File: src/rtl/fifo_packet_reader_pkg.sv
// Shared types and width helpers for the commit-FIFO packet reader.
package fifo_stream_pkg;

  typedef enum logic {
    PASS = 1'b0,
    DROP = 1'b1
  } rd_state_e;

  localparam int unsigned LP_SKID_DEPTH = 32'd2;

  // A skid entry carries payload plus the last and user sideband bits.
  function automatic int unsigned beat_width(input int unsigned data_width);
    return data_width + 32'd2;
  endfunction

  function automatic int unsigned beat_cnt_width(input int unsigned max_beats);
    return $clog2(max_beats + 32'd1);
  endfunction

endpackage

File: src/rtl/fifo_packet_reader_if.sv
// FWFT FIFO read port plus AXI-Stream-style output of the packet reader.
interface fifo_packet_reader_if #(
  parameter int unsigned P_DATA_WIDTH = 32
);

  logic                    fifo_empty;
  logic [P_DATA_WIDTH:0]   fifo_data;
  logic                    fifo_rd_en;
  logic                    m_tvalid;
  logic                    m_tready;
  logic [P_DATA_WIDTH-1:0] m_tdata;
  logic                    m_tlast;
  logic                    m_tuser;

  modport master (
    input  fifo_empty, fifo_data, m_tready,
    output fifo_rd_en, m_tvalid, m_tdata, m_tlast, m_tuser
  );

  modport slave (
    output fifo_empty, fifo_data, m_tready,
    input  fifo_rd_en, m_tvalid, m_tdata, m_tlast, m_tuser
  );

endinterface

File: src/rtl/fifo_packet_reader_axis_skid2.sv
// Generic two-entry valid/ready skid buffer; the head entry drives the outputs directly
// from flops, and the fill level is exported so producers can gate on registered state.
module axis_skid2 #(
  parameter int unsigned P_WIDTH = 34
) (
  input  logic               clk,
  input  logic               rst_n,
  input  logic               i_s_valid,
  output logic               o_s_ready,
  input  logic [P_WIDTH-1:0] i_s_data,
  output logic               o_m_valid,
  input  logic               i_m_ready,
  output logic [P_WIDTH-1:0] o_m_data,
  output logic [1:0]         o_count
);

  logic [P_WIDTH-1:0] r_head;
  logic [P_WIDTH-1:0] r_tail;
  logic [1:0]         r_count;
  logic               w_push;
  logic               w_pop;

  assign o_s_ready = (r_count != 2'd2);
  assign o_m_valid = (r_count != 2'd0);
  assign o_m_data  = r_head;
  assign o_count   = r_count;
  assign w_push    = i_s_valid && o_s_ready;
  assign w_pop     = o_m_valid && i_m_ready;

  // Storage and fill level; a simultaneous push and pop only happens with one entry held.
  always_ff @(posedge clk or negedge rst_n) begin
    if (!rst_n) begin
      r_head  <= '0;
      r_tail  <= '0;
      r_count <= 2'd0;
    end else begin
      case ({w_push, w_pop})
        2'b10: begin
          if (r_count == 2'd0) begin
            r_head <= i_s_data;
          end else begin
            r_tail <= i_s_data;
          end
          r_count <= r_count + 2'd1;
        end
        2'b01: begin
          r_head  <= r_tail;
          r_count <= r_count - 2'd1;
        end
        2'b11: begin
          r_head <= i_s_data;
        end
        default: begin
          r_count <= r_count;
        end
      endcase
    end
  end

endmodule

File: src/rtl/fifo_packet_reader.sv
// Pops committed beats from the FWFT FIFO, enforces a maximum packet length by truncating
// and dropping the tail, and keeps saturating packet/truncation status counters.
module fifo_packet_reader
  import fifo_stream_pkg::*;
#(
  parameter int unsigned P_DATA_WIDTH = 32,
  parameter int unsigned P_MAX_BEATS  = 64,
  parameter int unsigned P_CNT_WIDTH  = 16
) (
  input  logic                   clk,
  input  logic                   rst_n,
  fifo_packet_reader_if.master   bus,
  output logic [P_CNT_WIDTH-1:0] pkt_count,
  output logic [P_CNT_WIDTH-1:0] trunc_count
);

  localparam int unsigned         LP_BEAT_W = beat_width(P_DATA_WIDTH);
  localparam int unsigned         LP_BC_W   = beat_cnt_width(P_MAX_BEATS);
  localparam logic [LP_BC_W-1:0]  LP_MAX    = LP_BC_W'(P_MAX_BEATS);

  typedef struct packed {
    logic [P_DATA_WIDTH-1:0] payload;
    logic                    last;
    logic                    user;
  } beat_t;

  rd_state_e              r_state;
  logic [LP_BC_W-1:0]     r_beat_cnt;
  logic [P_CNT_WIDTH-1:0] r_pkt_count;
  logic [P_CNT_WIDTH-1:0] r_trunc_count;

  logic                   w_pop;
  logic                   w_fwd;
  logic                   w_src_last;
  logic                   w_at_max;
  logic                   w_pkt_evt;
  logic                   w_trunc_evt;
  logic                   w_skid_ready;
  logic [1:0]             w_skid_count;
  beat_t                  w_beat;
  beat_t                  w_head;
  logic [LP_BEAT_W-1:0]   w_skid_out;

  // Pop decision uses only registered state, so m_tready never reaches fifo_rd_en.
  assign w_pop      = rst_n && !bus.fifo_empty &&
                      ((r_state == DROP) || (w_skid_count < 2'd2));
  assign w_fwd      = w_pop && (r_state == PASS) && w_skid_ready;
  assign w_src_last = bus.fifo_data[P_DATA_WIDTH];
  assign w_at_max   = ((r_beat_cnt + LP_BC_W'(1)) == LP_MAX);

  // Tag the incoming beat: a real last wins over the length limit.
  always_comb begin
    w_beat.payload = bus.fifo_data[P_DATA_WIDTH-1:0];
    if (w_src_last) begin
      w_beat.last = 1'b1;
      w_beat.user = 1'b0;
    end else begin
      w_beat.last = w_at_max;
      w_beat.user = w_at_max;
    end
  end

  assign w_pkt_evt   = w_fwd && w_beat.last;
  assign w_trunc_evt = w_fwd && w_beat.user;

  axis_skid2 #(
    .P_WIDTH (LP_BEAT_W)
  ) u_skid (
    .clk       (clk),
    .rst_n     (rst_n),
    .i_s_valid (w_fwd),
    .o_s_ready (w_skid_ready),
    .i_s_data  (w_beat),
    .o_m_valid (bus.m_tvalid),
    .i_m_ready (bus.m_tready),
    .o_m_data  (w_skid_out),
    .o_count   (w_skid_count)
  );

  assign w_head      = beat_t'(w_skid_out);
  assign bus.m_tdata = w_head.payload;
  assign bus.m_tlast = w_head.last;
  assign bus.m_tuser = w_head.user;
  assign bus.fifo_rd_en = w_pop;

  // Packet FSM and per-packet beat counter; both hold while the FIFO is empty.
  always_ff @(posedge clk or negedge rst_n) begin
    if (!rst_n) begin
      r_state    <= PASS;
      r_beat_cnt <= '0;
    end else if (w_pop) begin
      case (r_state)
        PASS: begin
          if (w_src_last) begin
            r_beat_cnt <= '0;
          end else if (w_at_max) begin
            r_beat_cnt <= '0;
            r_state    <= DROP;
          end else begin
            r_beat_cnt <= r_beat_cnt + LP_BC_W'(1);
          end
        end
        DROP: begin
          if (w_src_last) begin
            r_state <= PASS;
          end else begin
            r_state <= DROP;
          end
        end
        default: begin
          r_state    <= PASS;
          r_beat_cnt <= '0;
        end
      endcase
    end else begin
      r_state <= r_state;
    end
  end

  // Saturating status counters.
  always_ff @(posedge clk or negedge rst_n) begin
    if (!rst_n) begin
      r_pkt_count   <= '0;
      r_trunc_count <= '0;
    end else begin
      if (w_pkt_evt && (r_pkt_count != {P_CNT_WIDTH{1'b1}})) begin
        r_pkt_count <= r_pkt_count + P_CNT_WIDTH'(1);
      end else begin
        r_pkt_count <= r_pkt_count;
      end
      if (w_trunc_evt && (r_trunc_count != {P_CNT_WIDTH{1'b1}})) begin
        r_trunc_count <= r_trunc_count + P_CNT_WIDTH'(1);
      end else begin
        r_trunc_count <= r_trunc_count;
      end
    end
  end

  assign pkt_count   = r_pkt_count;
  assign trunc_count = r_trunc_count;

endmodule

File: src/flat_wrapper.sv
// flat-port wrapper written by rule: the top's interface ports become plain ports
module fifo_packet_reader_flat import fifo_stream_pkg::*;
#(
  parameter int unsigned P_DATA_WIDTH = 32,
  parameter int unsigned P_MAX_BEATS  = 64,
  parameter int unsigned P_CNT_WIDTH  = 16
)
  (clk, rst_n, pkt_count, trunc_count, bus_fifo_empty, bus_fifo_data, bus_m_tready, bus_fifo_rd_en, bus_m_tvalid, bus_m_tdata, bus_m_tlast, bus_m_tuser);
  fifo_packet_reader_if #(.P_DATA_WIDTH(P_DATA_WIDTH)) bus_i ();
  input  logic clk;
  input  logic rst_n;
  output logic [P_CNT_WIDTH-1:0] pkt_count;
  output logic [P_CNT_WIDTH-1:0] trunc_count;
  input wire logic [$bits(bus_i.fifo_empty)-1:0] bus_fifo_empty;
  input wire logic [$bits(bus_i.fifo_data)-1:0] bus_fifo_data;
  input wire logic [$bits(bus_i.m_tready)-1:0] bus_m_tready;
  output wire logic [$bits(bus_i.fifo_rd_en)-1:0] bus_fifo_rd_en;
  output wire logic [$bits(bus_i.m_tvalid)-1:0] bus_m_tvalid;
  output wire logic [$bits(bus_i.m_tdata)-1:0] bus_m_tdata;
  output wire logic [$bits(bus_i.m_tlast)-1:0] bus_m_tlast;
  output wire logic [$bits(bus_i.m_tuser)-1:0] bus_m_tuser;
  assign bus_i.fifo_empty = bus_fifo_empty;
  assign bus_i.fifo_data = bus_fifo_data;
  assign bus_i.m_tready = bus_m_tready;
  assign bus_fifo_rd_en = bus_i.fifo_rd_en;
  assign bus_m_tvalid = bus_i.m_tvalid;
  assign bus_m_tdata = bus_i.m_tdata;
  assign bus_m_tlast = bus_i.m_tlast;
  assign bus_m_tuser = bus_i.m_tuser;
  fifo_packet_reader #(.P_DATA_WIDTH(P_DATA_WIDTH), .P_MAX_BEATS(P_MAX_BEATS), .P_CNT_WIDTH(P_CNT_WIDTH)) u_core (.clk(clk), .rst_n(rst_n), .bus(bus_i), .pkt_count(pkt_count), .trunc_count(trunc_count));
endmodule
File: config.mk
export PLATFORM = ihp-sg13g2
export DESIGN_NAME = fifo_packet_reader_flat
export DESIGN_NICKNAME = d
export VERILOG_FILES = /design/src/rtl/fifo_packet_reader_pkg.sv /design/src/rtl/fifo_packet_reader_if.sv /design/src/rtl/fifo_packet_reader_axis_skid2.sv /design/src/rtl/fifo_packet_reader.sv /design/src/flat_wrapper.sv
export SDC_FILE = /design/constraint.sdc
export NUM_CORES = 1
export LEC_CHECK = 0
export ABC_CLOCK_PERIOD_IN_PS = 2100
export BUFFER_PORTS_ARGS = -buffer_cell sg13g2_buf_4
export CAP_MARGIN = 25
export CORE_ASPECT_RATIO = 0.7
export CORE_MARGIN = 25
export CORE_UTILIZATION = 40
export CTS_CLUSTER_SIZE = 6
export DETAILED_ROUTE_END_ITERATION = 10
export PLACE_DENSITY_LB_ADDON = 0.05
export SLEW_MARGIN = 20
export SYNTH_ARGS = -nofsm -noshare
export SYNTH_HDL_FRONTEND = slang
export SYNTH_SLANG_ARGS = --single-unit
File: constraint.sdc
create_clock -name clk -period 2.1 [get_ports clk]
set_clock_uncertainty 0.05 [all_clocks]
set_input_delay 0.42 -clock clk [delete_from_list [all_inputs] [get_ports clk]]
set_output_delay 0.42 -clock clk [all_outputs]
set_load 0.1 [all_outputs]
==> results of run 1 <==
## stage by stage
stage / instances / worst slack [ps]
2_1_floorplan: 446 / 400
3_3_place_gp: 569 / 328
3_5_place_dp: 569 / 301
4_1_cts: 588 / 488
5_1_grt: 588 / 330
6_report: 588 / 490
## worst paths after layout
| check | startpoint | endpoint | slack [ps] | cells past startpoint |
|---|---|---|---|---|
| setup / recovery | u_core.r_beat_cnt[0]$_DFFE_PN0P_ | u_core.trunc_count[12]$_DFFE_PN0P_ | 490 | 5 |
| hold / removal | u_core.trunc_count[3]$_DFFE_PN0P_ | u_core.trunc_count[3]$_DFFE_PN0P_ | 240 | 1 |
| setup reg to reg | u_core.r_beat_cnt[0]$_DFFE_PN0P_ | u_core.trunc_count[12]$_DFFE_PN0P_ | 490 | 5 |
| hold reg to reg | u_core.trunc_count[3]$_DFFE_PN0P_ | u_core.trunc_count[3]$_DFFE_PN0P_ | 240 | 1 |
| max in group asynchronous | rst_n | u_core.u_skid.o_m_data[22]$_DFFE_PN0P_ | 650 | 6 |
| min in group asynchronous | rst_n | u_core.r_state$_DFFE_PN0P_ | 260 | 1 |
## sequential cells by signal (all words and copies together), names as in the netlist
| name | count |
|---|---|
| u_core.pkt_count | 16 |
| u_core.r_state | 1 |
| u_core.u_skid.o_count | 2 |
| u_core.r_beat_cnt | 7 |
| u_core.u_skid.o_m_data | 34 |
| u_core.trunc_count | 16 |
| u_core.u_skid.r_tail | 34 |
## cell families (layout without fill, tap and decap cells)
logic type      Yosys count  count (layout)
flops                   110             110
mux                      41              41
buf+inv                  45             187
compound gates          132             132
simple gates             97              97
xor+xnor                 21              21
## critical path: cells and delay by family, from the launching register on
kind | cells | cell delay (ps)
XOR/XNOR | 1 | 110
AND/OR/NAND/NOR | 4 | 1050
flip-flops | 1 | 270
## cell usage in the layout (no fill, tap or decap), drive strengths merged
cell and count:
and3 4, buf 175, nor4 3, nand4 8
inv 12, and2 9, xor2 5, and4 7
a21o 2, dfrbpq 110, nand3 14, a21oi 13
mux2 41, nand3b 2, o21ai 49, a22oi 67
xnor2 16, nor3 7, nand2b 3, nand2 23
a221oi 1, or2 2, nor2b 2, nor2 13
## layer usage
layer	up-vias	share of wire, %
Metal1	2004	-
Metal3	24	49
Metal2	1857	50
Metal5	-	0
Metal4	0	0.40
## synth_stat cells
| library cell | instances |
|---|---|
| buf_2 | 5 |
| mux2_2 | 1 |
| nor2_1 | 13 |
| and2_1 | 9 |
| inv_1 | 10 |
| and3_1 | 4 |
| a21oi_1 | 13 |
| dfrbpq_1 | 110 |
| nor3_2 | 1 |
| or2_1 | 2 |
| buf_4 | 2 |
| nand4_1 | 8 |
| nor4_1 | 2 |
| nand3_1 | 14 |
| buf_16 | 1 |
| nor4_2 | 1 |
| nand2b_1 | 3 |
| nand2_1 | 23 |
| and4_2 | 1 |
| a21o_1 | 2 |
| a22oi_1 | 67 |
| nor2b_1 | 2 |
| xor2_1 | 5 |
| buf_1 | 26 |
| xnor2_1 | 16 |
| mux2_1 | 40 |
| a221oi_1 | 1 |
| nand3b_1 | 2 |
| buf_8 | 1 |
| nor3_1 | 6 |
| and4_1 | 6 |
| o21ai_1 | 49 |
## power by group through the flow
stage	sequential [W]	clock [W]	combinational (W)
CTS	0.00409	0.00176	0.00268
finish	0.00408	0.00173	0.00266
global placement	0.00411	0	0.00265
detailed placement	0.00410	0	0.00268
floorplan	0.00516	0	0.000827
global route	0.00414	0.00183	0.00281
## area by class of cell
class	count	area [um2]
clock buffers	17	749
clock inverters	2	10.9
fillers	1181	10300
inverters	10	54.4
multi-input cells	291	3300
flip-flops and latches	110	5390
repair buffers	158	1910
==> metrics.log, run 1 <==
INFO  metric grt_most_used_layer = Metal2
INFO  metric cts.root.buffer_cell = buf_8
INFO  metric grt_util_metal4 = 0%
INFO  metric layout.nets = 625
INFO  metric synth.ff_latch_count = 110
INFO  metric crit_type = reg -> reg
INFO  metric io_buffers = about 100
INFO  metric synth_top_area_share = around 60%
INFO  metric num_antenna_cells = 0
INFO  metric cts_repair_resize_count = 0
INFO  metric cts_setup_buffers = 0
INFO  metric grt_first_pass_wirelength = 29.3 mm
INFO  metric layout-drive-gt1-share = 21.6%
INFO  metric insertion_delay = 300 ps
INFO  metric io_pins = approximately 110
INFO  metric synth_simple_gate_area_share = 10.1%
INFO  metric grt_use_total = 6.37%
INFO  metric groute.layer.metal2.usage = about 15%
INFO  metric cts_htree_levels = 4
INFO  metric initial_core_utilization = 41.8%
INFO  metric synth_top_area_cell = dfrbpq_1
INFO  metric comb_power_share = 31.4%
INFO  metric max_cap_violations = 0
INFO  metric tightestPinTransition = about 450 ps
INFO  metric route.antenna.remaining_nets = 0
INFO  metric internal_power = 0.00577 W
INFO  metric fanout_violations = 1
INFO  metric rsz0062_at_grt = false
INFO  metric globalRoute.totalOverflow = 0
INFO  metric timing.critical_path.arrival = 1730 ps
INFO  metric ctsLongestPathBuffers = 2
INFO  metric synth_compound_area_share = between 10% and 20%
INFO  metric fin_crit_share = 76.7%
INFO  metric vias_per_cell = 6.61
INFO  metric totalNegativeSetupSlack = 0 ps
INFO  metric holdBufCountCts = 0
INFO  metric crit_slowest_cell = nor4_2
INFO  metric synth_comb_area_leader = compound AO/OA/AOI/OAI gates
INFO  metric clkPwrFrac = 20.4%
INFO  metric cts-buffers-inserted = 17
INFO  metric number_of_violations_reported_at_the_end_of_detailed_routing_iteration_0 = 141
INFO  metric grt_antenna_before_repair = 0
INFO  metric avgSynthCellArea = between 20 and 25 um2
INFO  metric area_growth = 25.7%
INFO  metric metal4_wirelength = between 70 and 80 um
INFO  metric grt_max_degree = 17
INFO  metric worstPathMaxFanout = 8
INFO  metric gr-usage-metal3 = 11.2%
INFO  metric finalMaxSlewViolations = 0
INFO  metric synth.lib_cells_used.distinct = 32
INFO  metric sw_frac_of_total = 31.8%
INFO  metric worst_ep_required_time = 2220 ps
INFO  metric stdcell_area = about 11000 um2
INFO  metric core = roughly 22000 um2
INFO  metric drt_pass1_iterations = 4
INFO  metric nWellTaps = 0
INFO  metric synth.yosys.seq_area_share = 59.4%
INFO  metric globalplace.congestion = between 0.4 and 0.5
INFO  metric synthesis.nets = 483
INFO  metric clock-sinks = 110
INFO  metric wl_per_cell = 32.1 um
INFO  metric finalCoreUtilization = ~53%
INFO  metric final-setup-viol-count = 0
INFO  metric chipHeight = 176 um
INFO  metric total_power_of_the_final_layout = 0.00847 W
INFO  metric route.layer.metal2.wl = between 9 and 10 mm
INFO  metric min_path_type = reg -> reg
INFO  metric synth_warnings = 1
INFO  metric power.switching = approximately 0.0027 W
INFO  metric worstPathCellList = and3_1 -> nand3_1 -> nor4_2 -> and4_1 -> xor2_1
INFO  metric clkTransAtPathRegs = 30 ps
INFO  metric routed_wl = 18.9 mm
INFO  metric syn-instance-count = 446
INFO  metric timing.hold.ws = ~240 ps
INFO  metric fp-row-count = 32
INFO  metric outcome = complete, but fails checks
INFO  metric leakage = 729 nW
INFO  metric slew_headroom = 82.1%
INFO  metric violated_checks = max-fanout violations
INFO  metric synthMuxAreaShare = 8.22%
INFO  metric critical_path.max_stage_delay = 360 ps
INFO  metric final_hold_fails = 0
INFO  metric power.density_cell_area = 743 nW/um2
INFO  metric post-route-drc-count = 0
INFO  metric sequentialPowerShare = 48.2%
INFO  metric wl_metal3 = 9.28 mm
INFO  metric fraction_of_synthesized_cell_area_in_xor_and_xnor_cells = 3.36%
INFO  metric post-route-min-period = between 1500 and 2000 ps
INFO  metric synthTopCellsByArea = dfrbpq_1 (59%), a22oi_1 (8.0%), mux2_1 (8.0%), o21ai_1 (4.9%), xnor2_1 (2.6%)
INFO  metric grt_pass1_vias = 4260
INFO  metric crit_path_start_kind = register
INFO  metric placedInstanceArea = approximately 11000 um2
INFO  metric dp.final_hpwl = 14.9 mm
INFO  metric max-vdd-ir-drop = ~6900 uV
INFO  metric die_area = 40500 um2
INFO  metric dieWidth = 230 um
INFO  metric fmax = just over 600 MHz
INFO  metric end_kind = register
INFO  metric clock_tree_from_tritoncts = done
INFO  metric synth.cell_area = 9070 um2
INFO  metric via_count = 3885
No activity file was read; power rests on OpenSTA's default activity.
==> run 2: changes to the inputs <==
--- a/config.mk
+++ b/config.mk
@@ -5,7 +5,7 @@
 export SDC_FILE = /design/constraint.sdc
 export NUM_CORES = 1
 export LEC_CHECK = 0
-export ABC_CLOCK_PERIOD_IN_PS = 2100
+export ABC_CLOCK_PERIOD_IN_PS = 1600
 export BUFFER_PORTS_ARGS = -buffer_cell sg13g2_buf_4
 export CAP_MARGIN = 25
 export CORE_ASPECT_RATIO = 0.7
==> constraint.sdc (replaced) <==
create_clock -name clk -period 1.6 [get_ports clk]
set_clock_uncertainty 0.05 [all_clocks]
set_input_delay 0.32 -clock clk [delete_from_list [all_inputs] [get_ports clk]]
set_output_delay 0.32 -clock clk [all_outputs]
set_load 0.1 [all_outputs]
==> run 2 against run 1 <==
- the flow still finishes with violations (max-fanout violations)
- clock power is 38% higher
- sequential cell count stayed put
- power is 33% higher
- wire length is 0.78% lower
- cell area is 1.8% higher
- largest power group unchanged
==> metrics.log, run 2 (synthesis results as in run 1) <==
INFO  metric outcome = complete, but fails checks
INFO  metric violated_checks = max-fanout violations
INFO  metric worst-r2r-setup-slack = 130 ps (-360 ps)
INFO  metric comb_power_share = 31.2% (-0.2 points)
INFO  metric io_pins = 105 (unchanged)
INFO  metric sequentialPowerShare = 47.7% (-0.5 points)
INFO  metric fmax = 679 MHz (+9.3%)
INFO  metric totalNegativeSetupSlack = 0 ps (unchanged)
INFO  metric clkTransAtPathRegs = 30 ps (about the same)
INFO  metric grt_first_pass_wirelength = 29.1 mm (-0.81%)
INFO  metric fanout_violations = 1 (unchanged)
INFO  metric initial_core_utilization = 41.8% (unchanged)
INFO  metric number_of_violations_reported_at_the_end_of_detailed_routing_iteration_0 = 173 (+23%)
INFO  metric grt_use_total = 6.24% (-0.12 points)
INFO  metric crit_path_start_kind = register
INFO  metric clock-sinks = 110 (unchanged)
INFO  metric globalRoute.totalOverflow = 0 (unchanged)
INFO  metric crit_type = reg -> reg
INFO  metric filler_cell_count = 1162 (-1.6%)
INFO  metric route.antenna.remaining_nets = 0 (unchanged)
INFO  metric crit_slowest_cell = a221oi_1
INFO  metric critical_path.endpoint = u_core.pkt_count[4]$_DFFE_PN0P_
INFO  metric cts_htree_levels = 4 (unchanged)
INFO  metric end_kind = register
INFO  metric clock_tree_from_tritoncts = done
INFO  metric ctsLongestPathBuffers = 2 (unchanged)
INFO  metric num_antenna_cells = 0 (unchanged)
INFO  metric final-setup-viol-count = 0 (unchanged)
INFO  metric max-vdd-ir-drop = 15500 uV (+130%)
INFO  metric wl_metal3 = 8.80 mm (-5.2%)
INFO  metric worstReg2RegStart = u_core.r_beat_cnt[0]$_DFFE_PN0P_
INFO  metric layout.nets = 633 (+1.3%)
INFO  metric worstPathMaxFanout = 8 (unchanged)
INFO  metric preCtsSetupSlack = 22.2 ps (-279 ps)
INFO  metric power.switching = 0.00355 W (+32%)
INFO  metric fp-row-count = 32 (unchanged)
INFO  metric critical_path.startpoint = u_core.r_beat_cnt[0]$_DFFE_PN0P_
INFO  metric cts_setup_buffers = 0 (unchanged)
INFO  metric area_growth = 28.0%
INFO  metric rsz0062_at_grt = false
INFO  metric fin_crit_share = 92.0% (+15 points)
INFO  metric cts_repair_resize_count = 0 (unchanged)
INFO  metric route.layer.metal2.wl = 9.70 mm (+2.1%)
INFO  metric clkPwrFrac = 21.2% (+0.8 points)
INFO  metric post-route-min-period = 1470 ps (-137 ps)
INFO  metric power.density_cell_area = 968 nW/um2 (+30%)
INFO  metric worstPathCellList = nand4_1 -> or2_1 -> a221oi_1 -> nand3_1 -> xnor2_1
INFO  metric max_cap_violations = 0 (unchanged)
INFO  metric cts-buffers-inserted = 17 (unchanged)
INFO  metric chipHeight = 176 um (unchanged)
INFO  metric grt_antenna_before_repair = 0 (unchanged)
INFO  metric drt_pass1_iterations = 4 (unchanged)
INFO  metric metal4_wirelength = 213 um (+180%)
INFO  metric grt_pass1_vias = 4169 (-2.1%)
INFO  metric top_layer_used = Metal4
INFO  metric timing.critical_path.arrival = 1600 ps (-130 ps)
INFO  metric internal_power = 0.00769 W (+33%)
INFO  metric sw_frac_of_total = 31.6% (-0.28 points)
INFO  metric grt_max_degree = 17 (unchanged)
INFO  metric vias_per_cell = 6.33 (-4.3%)
INFO  metric core = 21700 um2 (unchanged)
INFO  metric nWellTaps = 0 (unchanged)
INFO  metric holdBufCountCts = 0 (unchanged)
INFO  metric die_area = 40500 um2 (unchanged)
INFO  metric routed_wl = 18.7 mm (-0.78%)
INFO  metric worst_hold_startpoint = bus_fifo_data[32]
INFO  metric io_buffers = 104 (unchanged)
INFO  metric via_count = 3846 (-1.0%)
INFO  metric timing.rr.end = u_core.pkt_count[4]$_DFFE_PN0P_
INFO  metric slew_headroom = 83.8% (+1.7 points)
INFO  metric rr_worst_depth = 5 (unchanged)
INFO  metric worst_ep_required_time = 1720 ps (-500 ps)
INFO  metric dieWidth = 230 um (unchanged)
INFO  metric finalMaxSlewViolations = 0 (unchanged)
INFO  metric leakage = 721 nW (-0.99%)
INFO  metric insertion_delay = 290 ps (about the same)
INFO  metric setup_ws = 128 ps (-363 ps)
INFO  metric final_hold_fails = 0 (unchanged)
INFO  metric post-route-drc-count = 0 (unchanged)
INFO  metric wl_per_cell = 30.8 um (-4.0%)
INFO  metric globalplace.congestion = 0.522 (+5.2%)
INFO  metric cts.root.buffer_cell = buf_8
INFO  metric critical_path.max_stage_delay = 360 ps (about the same)
INFO  metric min_path_type = in -> reg
INFO  metric dp.final_hpwl = 14.6 mm (-1.7%)
INFO  metric layout-drive-gt1-share = 23.0% (+1.4 points)
INFO  metric layout_common_cells = buf_4 (106), dfrbpq_1 (106), a22oi_1 (67)
INFO  metric tightestPinTransition = 406 ps (-43.2 ps)
## run 2: worst min-delay path by stage
stage                                         to  slack, ps  depth (start not counted)
2_1_floorplan   u_core.r_beat_cnt[6]$_DFFE_PN0P_        220                          2
3_3_place_gp   u_core.trunc_count[3]$_DFFE_PN0P_        230                          1
3_5_place_dp   u_core.trunc_count[3]$_DFFE_PN0P_        230                          1
4_1_cts               u_core.r_state$_DFFE_PN0P_        140                          2
5_1_grt               u_core.r_state$_DFFE_PN0P_        140                          2
6_report              u_core.r_state$_DFFE_PN0P_        150                          2
## run 2: worst max-delay path, delay by kind of cell (launching register included)
kind	cells	cell delay (ps)
AOI/OAI and AO/OA	1	360
xor gates and xnor gates	1	110
DFF	1	250
and+or+nand+nor	3	580
## run 2: per-stage QoR
| step | cell area, um2 | total power [W] | util (%) | hold WS (ps) | std cells |
|---|---|---|---|---|---|
| final | 11600 | 0.0112 | 53.5 | 151 | 608 |
| after detailed placement | 10800 | 0.00894 | 49.6 | 226 | 577 |
| after CTS | 11600 | 0.0114 | 53.5 | 142 | 608 |
| after global placement | 10800 | 0.00891 | 49.6 | 232 | 577 |
| after floorplan | 9080 | 0.00786 | - | 219 | 446 |
| after global routing | 11600 | 0.0117 | 53.5 | 136 | 608 |
## run 2: layout make-up
type / count / area, um2 / share of cell area (%)
clock inverter: 2 / 10.9 / 0.0937
sequential: 110 / 5400 / 46.5
clock buffer: 29 / 836 / 7.20
timing repair buffer: 166 / 2020 / 17.4
multi-input combinational: 291 / 3300 / 28.4
inverter: 10 / 54.4 / 0.469
## run 2: per-layer routing
| metal | track usage [%] | vias up |
|---|---|---|
| Metal5 | 0 | - |
| Metal4 | 0 | 0 |
| Metal3 | 10.7 | 35 |
| Metal2 | 14.6 | 1775 |
| Metal1 | - | 2036 |
## run 2: power by group through the flow
stage | sequential, W | combinational (W) | clock [W]
after detailed placement | 0.00539 | 0.00355 | 0
after global routing | 0.00544 | 0.00374 | 0.00253
after global placement | 0.00538 | 0.00353 | 0
after CTS | 0.00537 | 0.00356 | 0.00243
after floorplan | 0.00677 | 0.00109 | 0
final | 0.00536 | 0.00351 | 0.00238
==> run 3: changes to the inputs <==
--- a/config.mk
+++ b/config.mk
@@ -13,6 +13,7 @@
 export CORE_UTILIZATION = 40
 export CTS_CLUSTER_SIZE = 6
 export DETAILED_ROUTE_END_ITERATION = 10
+export GPL_TIMING_DRIVEN = 0
 export PLACE_DENSITY_LB_ADDON = 0.05
 export SLEW_MARGIN = 20
 export SYNTH_ARGS = -nofsm -noshare
==> run 3 against run 2 <==
- combinational power rose by 4%
- highest routed layer unchanged
- global-route usage rose by 0.53 points
- wire length rose by 8.7%
- via count rose by 3.5%
- cell area rose by 1.5%
- register-to-register slack barely moved
- largest cell class unchanged
- the flow still finishes with violations (max-fanout violations)
- maximum frequency fell by 0.49%
- clock-buffer cell count rose by 1
- critical path depth rose by 5
==> metrics.log, run 3 (synthesis results as in run 1) <==
INFO  metric globalplace.congestion = 0.506 (-3.1%)
INFO  metric leakage = 716 nW (-0.77%)
INFO  metric grt_pass1_vias = 4337 (+4.0%)
INFO  metric final_hold_fails = 0 (unchanged)
INFO  metric crit_path_start_kind = primary input
INFO  metric layout.nets = 646 (+2.1%)
INFO  metric drt_pass1_iterations = 4 (unchanged)
INFO  metric layout_common_cells = buf_4 (108), dfrbpq_1 (106), a22oi_1 (67)
INFO  metric initial_core_utilization = 41.8% (unchanged)
INFO  metric crit_type = in -> reg
INFO  metric timing.critical_path.arrival = 1590 ps (about the same)
INFO  metric filler_cell_count = 1144 (-1.5%)
INFO  metric finalMaxSlewViolations = 0 (unchanged)
INFO  metric grt_antenna_before_repair = 0 (unchanged)
INFO  metric route.layer.metal2.wl = 10.4 mm (+7.5%)
INFO  metric tightestPinTransition = 287 ps (-119 ps)
INFO  metric core = 21700 um2 (unchanged)
INFO  metric die_area = 40500 um2 (unchanged)
INFO  metric fp-row-count = 32 (unchanged)
INFO  metric violated_checks = max-fanout violations
INFO  metric vias_per_cell = 6.40 (+1.2%)
INFO  metric final-setup-viol-count = 0 (unchanged)
INFO  metric globalRoute.totalOverflow = 0 (unchanged)
INFO  metric io_pins = 105 (unchanged)
INFO  metric routed_wl = 20.3 mm (+8.7%)
INFO  metric clkTransAtPathRegs = 30 ps (about the same)
INFO  metric top_layer_used = Metal4
INFO  metric grt_max_degree = 17 (unchanged)
INFO  metric clock-sinks = 110 (unchanged)
INFO  metric post-route-drc-count = 0 (unchanged)
INFO  metric cts_htree_levels = 4 (unchanged)
INFO  metric fanout_violations = 1 (unchanged)
INFO  metric fin_crit_share = 92.5% (+0.45 points)
INFO  metric finalCoreUtilization = 54.3% (+0.83 points)
INFO  metric num_antenna_cells = 0 (unchanged)
INFO  metric dieWidth = 230 um (unchanged)
INFO  metric rsz0062_at_grt = false
INFO  metric cts-buffers-inserted = 17 (unchanged)
INFO  metric cts.root.buffer_cell = buf_8
INFO  metric grt_first_pass_wirelength = 31.0 mm (+6.9%)
INFO  metric max_cap_violations = 0 (unchanged)
INFO  metric insertion_delay = 300 ps (about the same)
INFO  metric outcome = complete, but fails checks
INFO  metric power.density_cell_area = 967 nW/um2 (-0.17%)
INFO  metric slew_headroom = 88.5% (+4.8 points)
INFO  metric wl_metal3 = 9.81 mm (+12%)
INFO  metric nWellTaps = 0 (unchanged)
INFO  metric holdBufCountCts = 0 (unchanged)
INFO  metric totalNegativeSetupSlack = 0 ps (unchanged)
INFO  metric via_count = 3981 (+3.5%)
INFO  metric grt_use_total = 6.77% (+0.53 points)
INFO  metric area_growth = 30.0%
INFO  metric io_buffers = 102 (-1.9%)
INFO  metric wl_per_cell = 32.7 um (+6.3%)
INFO  metric worst_ep_required_time = 1710 ps (about the same)
INFO  metric fmax = 676 MHz (-0.49%)
INFO  metric min_path_type = in -> reg
INFO  metric route.antenna.remaining_nets = 0 (unchanged)
INFO  metric ctsLongestPathBuffers = 2 (unchanged)
INFO  metric chipHeight = 176 um (unchanged)
INFO  metric layout-drive-gt1-share = 24.8% (+1.7 points)
INFO  metric end_kind = register
INFO  metric metal4_wirelength = 95 um (-55%)
INFO  metric number_of_violations_reported_at_the_end_of_detailed_routing_iteration_0 = 213 (+23%)
INFO  metric clock_tree_from_tritoncts = done
INFO  metric layout.cells.most_common = buf_4
INFO  metric worstPathMaxFanout = 8 (unchanged)
INFO  metric post-route-min-period = 1480 ps (+7.26 ps)
INFO  metric max-vdd-ir-drop = 19900 uV (+29%)
INFO  metric dp.final_hpwl = 15.8 mm (+8.2%)
[run 3: stage by stage]
stage	instance area [um2]	power, W	setup WS (ps)	std cells	hold slack [ps]
after floorplan	9080	0.00786	27.1	446	219
after global placement	10600	0.00889	-800	548	222
after detailed placement	10900	0.00901	-915	589	222
after CTS	11700	0.0114	13.7	619	149
after global routing	11800	0.0118	3.02	622	139
final	11800	0.0114	120	622	171
[run 3: critical path, cell delays in order]
cell      delay, ps
buf_4           100
buf_4           140
nand2b_1        120
nor2_2          120
buf_1           160
buf_4           160
buf_1           120
buf_2           150
a22oi_1          90
o21ai_1         110
[run 3: power breakdown]
part | total (W) | internal [W] | switching [W]
logic | 0.00364 | 0.00118 | 0.00247
clock network | 0.00241 | 0.00159 | 0.000813
registers | 0.00535 | 0.00499 | 0.000362
total | 0.0114 | 0.00776 | 0.00364
[run 3: final timing paths]
check                      cells past startpoint  slack (ps)                                      to                                  from
min in group asynchronous                      2         330    u_core.u_skid.o_count[1]$_DFFE_PN0P_                                 rst_n
min                                            2         170    u_core.u_skid.r_tail[26]$_DFFE_PN0P_                     bus_fifo_data[24]
min reg2reg                                    1         230       u_core.trunc_count[3]$_DFFE_PN0P_     u_core.trunc_count[3]$_DFFE_PN0P_
max reg2reg                                    9         120  u_core.u_skid.o_m_data[23]$_DFFE_PN0P_  u_core.u_skid.o_count[1]$_DFFE_PN0P_
max                                           10         120  u_core.u_skid.o_m_data[23]$_DFFE_PN0P_                                 rst_n
max in group asynchronous                      4         520  u_core.u_skid.o_m_data[20]$_DFFE_PN0P_                                 rst_n
[run 3: final cells by class]
cell class                 count  area, um2  share of cell area (%)
multi-input combinational    291       3310                    28.0
clock buffer                  30        844                    7.15
buffer                        35        334                    2.83
inverter                      10       54.4                   0.462
timing repair buffer         144       1850                    15.7
clock inverter                 2       10.9                  0.0923
sequential                   110       5400                    45.8
[run 3: routing by layer]
layer   global-route usage (%)  vias to the layer above
Metal1                       -                     2065
Metal2                    15.7                     1889
Metal3                    11.7                       27
Metal4                       0                        0
Metal5                       0                        -
[run 3: what timing repair did]
action                     in CTS  in global routing
setup endpoints to repair     106                 64
cloned                          0                  0
pin swaps                       0                  2
setup buffers                   0                  3
gates resized for setup        12                  9
hold endpoints to repair        0                  0
